[src/rtl/sfft_readout_bridge.sv]
// Host byte-bus readout of the SFFT output buffer, with frame-lock handshake and frame/overrun counters.
// Latency: readdata is valid exactly 2 cycles after chipselect&read; back-to-back reads pipeline one per cycle.
// Backpressure: none toward the host; buf_lock holds the pipeline off the output buffer while locked.
module sfft_readout_bridge #(
    parameter int NUM_WORDS   = 256,
    parameter int WORD_BYTES  = 4,
    parameter int ADDR_WIDTH  = 16,
    parameter int COUNT_WIDTH = 32,
    localparam int BUF_AW     = $clog2(NUM_WORDS)
) (
    input  logic                    clk,
    input  logic                    reset,
    input  logic                    chipselect,
    input  logic                    write,
    input  logic                    read,
    input  logic [ADDR_WIDTH-1:0]   address,
    input  logic [7:0]              writedata,
    output logic [7:0]              readdata,
    input  logic                    frame_done,
    output logic                    buf_lock,
    output logic [BUF_AW-1:0]       buf_addr,
    input  logic [8*WORD_BYTES-1:0] buf_data
);

    localparam logic [ADDR_WIDTH-1:0] SBASE     = ADDR_WIDTH'(NUM_WORDS * WORD_BYTES);
    localparam logic [ADDR_WIDTH-1:0] STAT_ADDR = SBASE + ADDR_WIDTH'(4);

    typedef enum logic [1:0] {UNLOCKED, PENDING, LOCKED} state_t;
    typedef enum logic [1:0] {SRC_BUF, SRC_REG, SRC_ZERO} src_t;

    state_t                 state, state_nxt;
    logic                   lock_req;
    logic [COUNT_WIDTH-1:0] frame_cnt, snap_cnt;
    logic [7:0]             ovr_cnt;
    logic                   ovr_sticky, frame_seen;

    logic       rd_en, wr_stat, req, clr, in_buf, in_reg;
    logic       rd_q;
    src_t       src_q;
    logic [1:0] lane_q;
    logic [2:0] off_q;
    logic [7:0] status, rd_byte;
    logic [31:0] word_ext, snap_ext;

    assign rd_en   = chipselect & read;
    assign wr_stat = chipselect & write & (address == STAT_ADDR);
    // The written level takes effect in the same cycle so the FSM does not lose a cycle on the request.
    assign req     = wr_stat ? writedata[0] : lock_req;
    assign clr     = wr_stat & writedata[1];

    assign in_buf  = address < SBASE;
    assign in_reg  = !in_buf && ((address - SBASE) < ADDR_WIDTH'(6));
    // BRAM address comes straight from the host word field so data lands one cycle later.
    assign buf_addr = (rd_en && in_buf) ? BUF_AW'(address / ADDR_WIDTH'(WORD_BYTES)) : '0;

    assign word_ext = 32'(buf_data);
    assign snap_ext = 32'(snap_cnt);
    assign status   = {5'b0, ovr_sticky, state == LOCKED, (state == LOCKED) & frame_seen};

    // Read stage 0: remember which region/lane the request targets until buf_data arrives.
    always_ff @(posedge clk or posedge reset) begin
        if (reset) begin
            rd_q   <= 1'b0;
            src_q  <= SRC_ZERO;
            lane_q <= 2'd0;
            off_q  <= 3'd0;
        end else begin
            rd_q <= rd_en;
            if (rd_en) begin
                src_q  <= in_buf ? SRC_BUF : (in_reg ? SRC_REG : SRC_ZERO);
                lane_q <= 2'(address % ADDR_WIDTH'(WORD_BYTES));
                off_q  <= 3'(address - SBASE);
            end
        end
    end

    // Read stage 1: pick the requested byte from the buffer word or the register file.
    always_comb begin
        rd_byte = 8'h00;
        case (src_q)
            SRC_BUF: rd_byte = word_ext[{lane_q, 3'b000} +: 8];
            SRC_REG: begin
                case (off_q)
                    3'd0, 3'd1, 3'd2, 3'd3: rd_byte = snap_ext[{off_q[1:0], 3'b000} +: 8];
                    3'd4:                   rd_byte = status;
                    3'd5:                   rd_byte = ovr_cnt;
                    default:                rd_byte = 8'h00;
                endcase
            end
            default: rd_byte = 8'h00;
        endcase
    end

    // Output register: updated only for issued reads, otherwise holds the last byte.
    always_ff @(posedge clk or posedge reset) begin
        if (reset)     readdata <= 8'h00;
        else if (rd_q) readdata <= rd_byte;
    end

    // Lock FSM next state: grant only on a quiet cycle after a frame, so the freshest frame is held.
    always_comb begin
        state_nxt = state;
        case (state)
            UNLOCKED: if (req) state_nxt = PENDING;
            PENDING: begin
                if (!req)                            state_nxt = UNLOCKED;
                else if (frame_seen && !frame_done) state_nxt = LOCKED;
            end
            LOCKED:   if (!req) state_nxt = UNLOCKED;
            default:  state_nxt = UNLOCKED;
        endcase
    end

    // Lock FSM state, request level, registered buf_lock and the lock-entry snapshot.
    always_ff @(posedge clk or posedge reset) begin
        if (reset) begin
            state    <= UNLOCKED;
            lock_req <= 1'b0;
            buf_lock <= 1'b0;
            snap_cnt <= '0;
        end else begin
            state    <= state_nxt;
            lock_req <= req;
            buf_lock <= (state == LOCKED);
            if (state == PENDING && state_nxt == LOCKED) snap_cnt <= frame_cnt;
        end
    end

    // Free-running frame counter; frame_seen gates the first grant after reset.
    always_ff @(posedge clk or posedge reset) begin
        if (reset) begin
            frame_cnt  <= '0;
            frame_seen <= 1'b0;
        end else if (frame_done) begin
            frame_cnt  <= frame_cnt + 1'b1;
            frame_seen <= 1'b1;
        end
    end

    // Frames arriving while locked are lost to the host; count them, clear has priority.
    always_ff @(posedge clk or posedge reset) begin
        if (reset) begin
            ovr_cnt    <= 8'h00;
            ovr_sticky <= 1'b0;
        end else if (clr) begin
            ovr_cnt    <= 8'h00;
            ovr_sticky <= 1'b0;
        end else if (state == LOCKED && frame_done) begin
            if (ovr_cnt != 8'hFF) ovr_cnt <= ovr_cnt + 8'h01;
            ovr_sticky <= 1'b1;
        end
    end

endmodule

[config.mk]
export PLATFORM = asap7
export DESIGN_NAME = sfft_readout_bridge
export DESIGN_NICKNAME = d
export VERILOG_FILES = /design/src/rtl/sfft_readout_bridge.sv
export SDC_FILE = /design/constraint.sdc
export NUM_CORES = 1
export LEC_CHECK = 0
export BUFFER_PORTS_ARGS = -buffer_cell BUFx4_ASAP7_75t_R
export CORE_UTILIZATION = 50
export CORNER = BC
export DETAILED_ROUTE_END_ITERATION = 8
export GPL_ROUTABILITY_DRIVEN = 0
export PLACE_DENSITY = 0.71
export SLEW_MARGIN = 10
export SYNTH_ARGS = -nofsm -noshare
export SYNTH_HDL_FRONTEND = slang
export SYNTH_SLANG_ARGS = --single-unit
[constraint.sdc]
# times in ps, capacitances in fF
create_clock -name clk -period 660 [get_ports clk]
set_input_delay 66 -clock clk [delete_from_list [all_inputs] [get_ports clk]]
set_output_delay 66 -clock clk [all_outputs]
set_load 1 [all_outputs]
==> impl_results.md, run 1 <==
- Outcome: finished clean
- Relative max-transition margin: 0.167
- H-tree depth: 3
- Launch point of the worst path: address[11]
- Setup bufs post-CTS: 0
- Vias in the first global route: 4782
- Placed cells: 720
- Sequential area share after synthesis: 0.472
- Total Wirelength: 1450 um
- Worst-Skew Late Latency: 50 ps
- Critical Path, Cell by Cell: BUFx4 -> OR5x1 -> OR5x1 -> NOR2x1 -> OAI21x1 -> AOI21x1
- N_diodes: 0
- HP Class: primary input to flop
- Worst-case clock buffer depth: 2
- Starting Density: 0.515
- Worst R2R Path Depth: 4
- Reg2reg setup slack: 320 ps
- CTS sink count: 92
- Gr ovfl total: 0
- Type of the worst setup path: primary input to flop
- Layout Nets: 705
- Remaining antenna violation count after routing: 0
- First-pass GRT wire length: 2330 um
- R2r endpoint: snap_cnt[19]$_DFFE_PP0P_
- Final max-slew violation count: 0
- Fin. Hold Viols: 0
- Ports: 79
- Worst hold start: writedata[0]
- PostCTS Resize Cnt: 0
- Final Critical Period: 370 ps
- Worst vdd ir: 1.79 mV
- Drt first-iter violations: 150
- Leak Pwr: 0.0445 uW
- Tot Pwr: 746 uW
- Site Rows: 44
- Final setup violation count: 0
- Post-Syn Instances: 494
- CP Buf/Inv Count: 1
- Worst Path Max Fanout: 36
- CTS Root Cell: BUFx4
- Max Cap Viol: 0
- Share of layout cells above drive strength 1: 0.349
- Dpl hpwl: 1060 um
- Die Y: 14.2 um
- CP arrival: 403 ps
- FF+latch count, synth: 92
- CTS clk-pin slew, worst paths: 20 ps
- Cell mode on critical path: OR5x1
- Core footprint: 144 um^2
- Post-CTS Hold Fix Bufs: 0
- TNS Setup: 0 ps
- Synth warn: 1
- RSZ-0062 raised after global routing: no
- Slew @ Worst Pin: 266 ps
- First-pass DRT Iterations: 4
- Worst r2r src: frame_seen$_DFFE_PP0P_
- Delay of the slowest cell on the worst path: 115 ps
- Full die area: 201 um^2
- TritonCTS clock tree: done
- Delay-heaviest family, CP: simple AND/OR/NAND/NOR gates
- Area grow syn2layout: 18.7%
- Cell Pwr Density: 8500 nW/um^2
- WL per Instance: 1.98 um
- Post-route insts no fill: 736
- Num CTS Buffers: 9
- Data required time of the worst path: 693 ps
- Vias: 5201
- Vias per cell: 7.07
- Crit start category: primary input
- CP Capture Type: flop
- Fmax: 2700 MHz
- Critical-path top delay cell: OAI21x1
- Clock skew: 3.69 ps
- Total GRT Usage: 0.0912
- Yosys cell types: 25
- Final worst path period share: 0.561
- Hold EP: lock_req$_DFF_PP0_
- Pin count of the biggest net entering global routing: 50
- Average size of a mapped cell: 0.150 um^2
- WHS Path Cells: 3
- DRC violations left: 0
- Port-buffer cells: 72
- Syn Std Cell Area: 73.9 um^2
- Die Width: 14.2 um
==> state kept, by name, summed over array words and instances, names as in the netlist <==
register,count
off_q,2
ovr_cnt,8
state,2
readdata,8
snap_cnt,32
lane_q,1
rd_q,1
frame_seen,1
ovr_sticky,1
lock_req,1
frame_cnt,32
buf_lock,1
src_q,2
==> placed cells by master (no fill, tap or decap), drive strengths merged, types with 10 or more instances in the layout <==
cell type and count:
TIEHI 92, AOI21 36, OAI21 19, OR3 30
OA211 61, AND2 21, NOR2 10, OA21 10
DFFASRHQN 92, OR2 14, AO21 12, OR4 13
BUF 86, NAND2 37, INV 58, XOR2 25
==> how the worst max path moves through the flow <==
stage | slack, ps | cells past startpoint | to
6_report | 290 | 6 | snap_cnt[19]$_DFFE_PP0P_
2_1_floorplan | 353 | 1 | src_q[1]$_DFFE_PP1P_
4_1_cts | 305 | 6 | snap_cnt[19]$_DFFE_PP0P_
3_5_place_dp | 253 | 6 | snap_cnt[19]$_DFFE_PP0P_
3_3_place_gp | 255 | 6 | snap_cnt[6]$_DFFE_PP0P_
5_1_grt | 287 | 6 | snap_cnt[19]$_DFFE_PP0P_
==> cell families after synthesis <==
logic type / Yosys count / share of synthesized area
buffers and inverters: 81 / 0.0598
other: 1 / 0.000592
AND/OR/NAND/NOR: 141 / 0.173
AO/OA/AOI/OAI: 151 / 0.234
XOR/XNOR: 28 / 0.0607
flip-flops: 92 / 0.472
==> report_power, final <==
part           switching (uW)  internal [uW]  total [uW]  leakage, uW
Combinational             114            149         263       0.0322
Clock                    74.3           55.8         130      0.00139
Sequential               70.6            282         353       0.0110
Total                     259            487         746       0.0445
==> final cells by class <==
cell class / count / area, um^2
fillers: 765 / 56.0
flip-flops and latches: 92 / 34.9
multi-input cells: 320 / 34.6
repair buffers: 74 / 7.52
tie cells: 92 / 4.02
well taps: 88 / 2.57
inverters: 54 / 2.38
clock buffers: 12 / 1.40
clock inverters: 4 / 0.365
==> cell usage after synthesis <==
library cell  instances  area share
OA21x2               10       0.014
AOI21x1              36       0.057
NAND2x1              37       0.044
OA211x2              61       0.096
AND4x1                2      0.0028
AND2x2               21       0.025
AO21x1               12       0.014
AO32x1                7       0.011
XNOR2x2               3      0.0065
NOR3x1                1      0.0022
XOR2x2               25       0.054
OR2x2                14       0.017
OR5x1                 5      0.0079
OR5x2                 1      0.0018
TIEHIx1               1     0.00059
AO221x1               6       0.012
NOR2x1               10       0.012
BUFx2                21       0.021
AND3x1                7      0.0083
OAI21x1              19       0.030
OR4x1                13       0.018
OR3x1                30       0.035
BUFx3                 6      0.0071
INVx1                54       0.032
DFFASRHQNx1          92        0.47
==> worst register-to-register path, stage delays in order (launching register included) <==
cell	delay, ps
DFFASRHQNx1	51
OR3x1	32
OR3x1	77
OAI21x1	148
AOI21x1	25
==> metal layers <==
| metal | vias up | routed length, um | GRT usage | share of wire |
|---|---|---|---|---|
| M7 | - | 0 | 0 | 0 |
| M6 | 0 | 0 | 0 | 0 |
| M5 | 0 | 54 | 0.0261 | 0.037 |
| M4 | 56 | 149 | 0.0238 | 0.10 |
| M3 | 303 | 734 | 0.188 | 0.50 |
| M2 | 2909 | 516 | 0.209 | 0.35 |
| M1 | 1933 | - | - | - |
==> metrics by stage <==
stage          setup WS [ps]  hold WS, ps  utilization  area, um^2
2_1_floorplan            353         37.1            -        77.9
3_3_place_gp             255         39.0        0.598        86.0
3_5_place_dp             253         39.5        0.598        86.0
4_1_cts                  305         36.9        0.610        87.7
5_1_grt                  287         35.6        0.610        87.7
6_report                 290         37.7        0.610        87.7
No activity file was read; power rests on OpenSTA's default activity.
==> inputs of run 2 (changes only) <==
- ABC_AREA: default -> 1
- PLACE_DENSITY: 0.71 -> 0.73
- clock period: 660 -> 340 ps (I/O delays scaled with it)
==> impl_results.md, run 2 <==
- Outcome: finished clean
- Yosys cell types: 35 (+40%)
- Full die area: 246 um^2 (+23%)
- Share of the synthesized area in the top cell type: 0.372 (-0.0993)
- Largest area contributor in the netlist: DFFASRHQNx1
- Dpl hpwl: 1340 um (+26%)
- TNS Setup: 0 ps (unchanged)
- Post-layout util: 0.588 (-0.0229)
- CTS sink count: 92 (unchanged)
- Max Cap Viol: 0 (unchanged)
- WL per Instance: 1.88 um (-4.9%)
- Ys async rst share: 1.00 (unchanged)
- Total Wirelength: 1690 um (+16%)
- Average size of a mapped cell: 0.146 um^2 (-2.4%)
- Most common cell after layout, fill and taps aside: INVx1
- Post-Syn Instances: 641 (+30%)
- Post-route insts no fill: 901 (+22%)
- N_diodes: 0 (unchanged)
- Placed cells: 886 (+23%)
- Largest family of logic cells by synthesized area: simple AND/OR/NAND/NOR gates
- Sequential area share after synthesis: 0.372 (-0.0993)
- Vias: 5952 (+14%)
- H-tree depth: 3 (unchanged)
- Vias per cell: 6.61 (-6.5%)
- Type of the worst setup path: flop to flop
- Cell Pwr Density: 7340 nW/um^2 (-14%)
- Critical-path top delay cell: NOR2x1
- Port-buffer cells: 72 (unchanged)
- Share of layout cells above drive strength 1: 0.321 (-0.0279)
- Clock skew: 4.46 ps (+0.772 ps)
- Remaining antenna violation count after routing: 0 (unchanged)
- Slew @ Worst Pin: 208 ps (-58.7 ps)
- Final worst path period share: 0.771
- Core footprint: 184 um^2 (+28%)
- Most frequent cells in the layout: INVx1 (112), DFFASRHQNx1 (92), TIEHIx1 (92), BUFx4 (81), OAI21x1 (59)
- Cell mode on critical path: AOI22x1
- FF+latch count, synth: 92 (unchanged)
- Layout Nets: 859 (+22%)
- First-pass DRT Iterations: 4 (unchanged)
- Worst vdd ir: 2.52 mV (+41%)
- Fmax: 3820 MHz
- Worst r2r src: off_q[1]$_DFFE_PP0P_
- Ports: 79 (unchanged)
- Delay of the slowest cell on the worst path: 58 ps (-57 ps)
- Post-synthesis share of cell area spent on and, or, nand and nor gates: 0.311 (+0.138)
- Compound-Gate Fraction of Synth Area: 0.186 (-0.0477)
- Starting Density: 0.510 (-0.00467)
- Largest regs: frame_cnt: 32 flops, snap_cnt: 32 flops
- Post-synth top flop: DFFASRHQNx1
- Relative max-transition margin: 0.351 (+0.183)
- Drt first-iter violations: 159 (+6.0%)
- Leak Pwr: 0.0560 uW (+26%)
- Critical Path, Cell by Cell: INVx1 -> NOR2x1 -> BUFx3 -> AOI22x1 -> AO21x1 -> AND2x2 -> AOI22x1
- PostCTS Resize Cnt: 0 (unchanged)
- TritonCTS clock tree: done
- CTS Root Cell: BUFx4
- Worst-Skew Late Latency: 50 ps (about the same)
- Synth warn: 1 (unchanged)
- CTS clk-pin slew, worst paths: 19 ps (about the same)
- Area grow syn2layout: 15.3%
- Die Y: 15.7 um (+11%)
- Synth area leaders: DFFASRHQNx1 (37%), NAND3x2 (9.7%), OAI21x1 (7.3%)
- Worst Path Max Fanout: 18 (-50%)
- Final max-slew violation count: 0 (unchanged)
- Data required time of the worst path: 383 ps (-310 ps)
- Syn Std Cell Area: 93.7 um^2 (+27%)
- Vias in the first global route: 5585 (+17%)
- Site Rows: 50 (+14%)
- Launch point of the worst path: off_q[1]$_DFFE_PP0P_
- Die Width: 15.7 um (+11%)
- HP Class: primary input to flop
- Post-synthesis xor/xnor area fraction: 0.0411 (-0.0196)
- Final setup violation count: 0 (unchanged)
- Top cells by count, synth: INVx1 (113), DFFASRHQNx1 (92), OAI21x1 (59), NOR2x1 (49), AND3x1 (40)
- Worst hold start: read
- Setup bufs post-CTS: 0 (unchanged)
- CP arrival: 305 ps (-98 ps)
- Delay-heaviest family, CP: buffers and inverters
- Worst-case clock buffer depth: 2 (unchanged)
- Adder-cell share of the synthesized area: 0 (unchanged)
- DRC violations left: 0 (unchanged)
- Post-CTS Hold Fix Bufs: 0 (unchanged)
- Final Critical Period: 262 ps
- Fin. Hold Viols: 0 (unchanged)
- Top-count cell post-synth: INVx1
- Crit start category: flop
- Total GRT Usage: 0.0877 (-0.00352)
- RSZ-0062 raised after global routing: no
- CP Buf/Inv Count: 2 (+1)
- Num CTS Buffers: 9 (unchanged)
- Pin count of the biggest net entering global routing: 38 (-24%)
- Gr ovfl total: 0 (unchanged)
- CP Capture Type: flop
- First-pass GRT wire length: 2790 um (+20%)
## run 2: cell count changes after synthesis, sizes merged, moves of 28 or more
cell   change
NAND3     +41
OA211     -61
INV       +65
AND3      +34
OAI21     +40
OR3       -28
NOR2      +44
## run 2: final cells by class
class,count,area (um^2)
Inverter,119,5.34
Tap cell,100,2.92
Sequential cell,92,34.9
Timing Repair Buffer,81,8.37
Fill cell,960,75.8
Clock inverter,2,0.394
Multi-Input combinational cell,402,50.5
Tie cell,92,4.02
Clock buffer,13,1.57
## run 2: power by group
| group | switching (uW) | internal, uW | leakage (uW) |
|---|---|---|---|
| sequential | 25.1 | 293 | 0.00974 |
| combinational | 119 | 99.8 | 0.0448 |
| clock | 137 | 118 | 0.00140 |
## run 2: per-layer routing
| metal | GRT usage | part of all wire | wire length [um] | vias to the layer above |
|---|---|---|---|---|
| M7 | 0 | 0 | 0 | - |
| M6 | 0 | 0 | 0 | 0 |
| M5 | 0.0253 | 0.027 | 45 | 0 |
| M4 | 0.0175 | 0.079 | 134 | 44 |
| M3 | 0.173 | 0.50 | 841 | 280 |
| M2 | 0.213 | 0.40 | 671 | 3375 |
| M1 | - | - | - | 2253 |
## run 2: worst paths after layout
| check | end | slack, ps | cells past startpoint |
|---|---|---|---|
| max | readdata[5]$_DFFE_PP0P_ | 78 | 7 |
| min | off_q[2]$_DFFE_PP0P_ | 5 | 2 |
| max reg2reg | readdata[5]$_DFFE_PP0P_ | 78 | 7 |
| min reg2reg | frame_seen$_DFFE_PP0P_ | 38 | 1 |
| max in group asynchronous | snap_cnt[22]$_DFFE_PP0P_ | 249 | 3 |
| min in group asynchronous | snap_cnt[30]$_DFFE_PP0P_ | 14 | 2 |
## run 2: kinds of logic (layout without fill, tap and decap cells)
| logic type | Yosys count | in the layout |
|---|---|---|
| AO/OA/AOI/OAI | 153 | 153 |
| XOR/XNOR | 24 | 24 |
| buffers and inverters | 146 | 215 |
| flip-flops | 92 | 92 |
| other | 1 | 92 |
| AND/OR/NAND/NOR | 225 | 225 |
## run 2: stage by stage
| stage | worst slack [ps] | power, uW | instance area, um^2 | hold slack, ps |
|---|---|---|---|---|
| after floorplan | 65.1 | 493 | 97.6 | 36.0 |
| final | 77.9 | 792 | 108 | 4.72 |
| after CTS | 83.5 | 797 | 108 | 2.90 |
| after global placement | 87.9 | 543 | 106 | 37.3 |
| after detailed placement | 85.3 | 545 | 106 | 37.2 |
| after global routing | 71.4 | 820 | 108 | 2.05 |
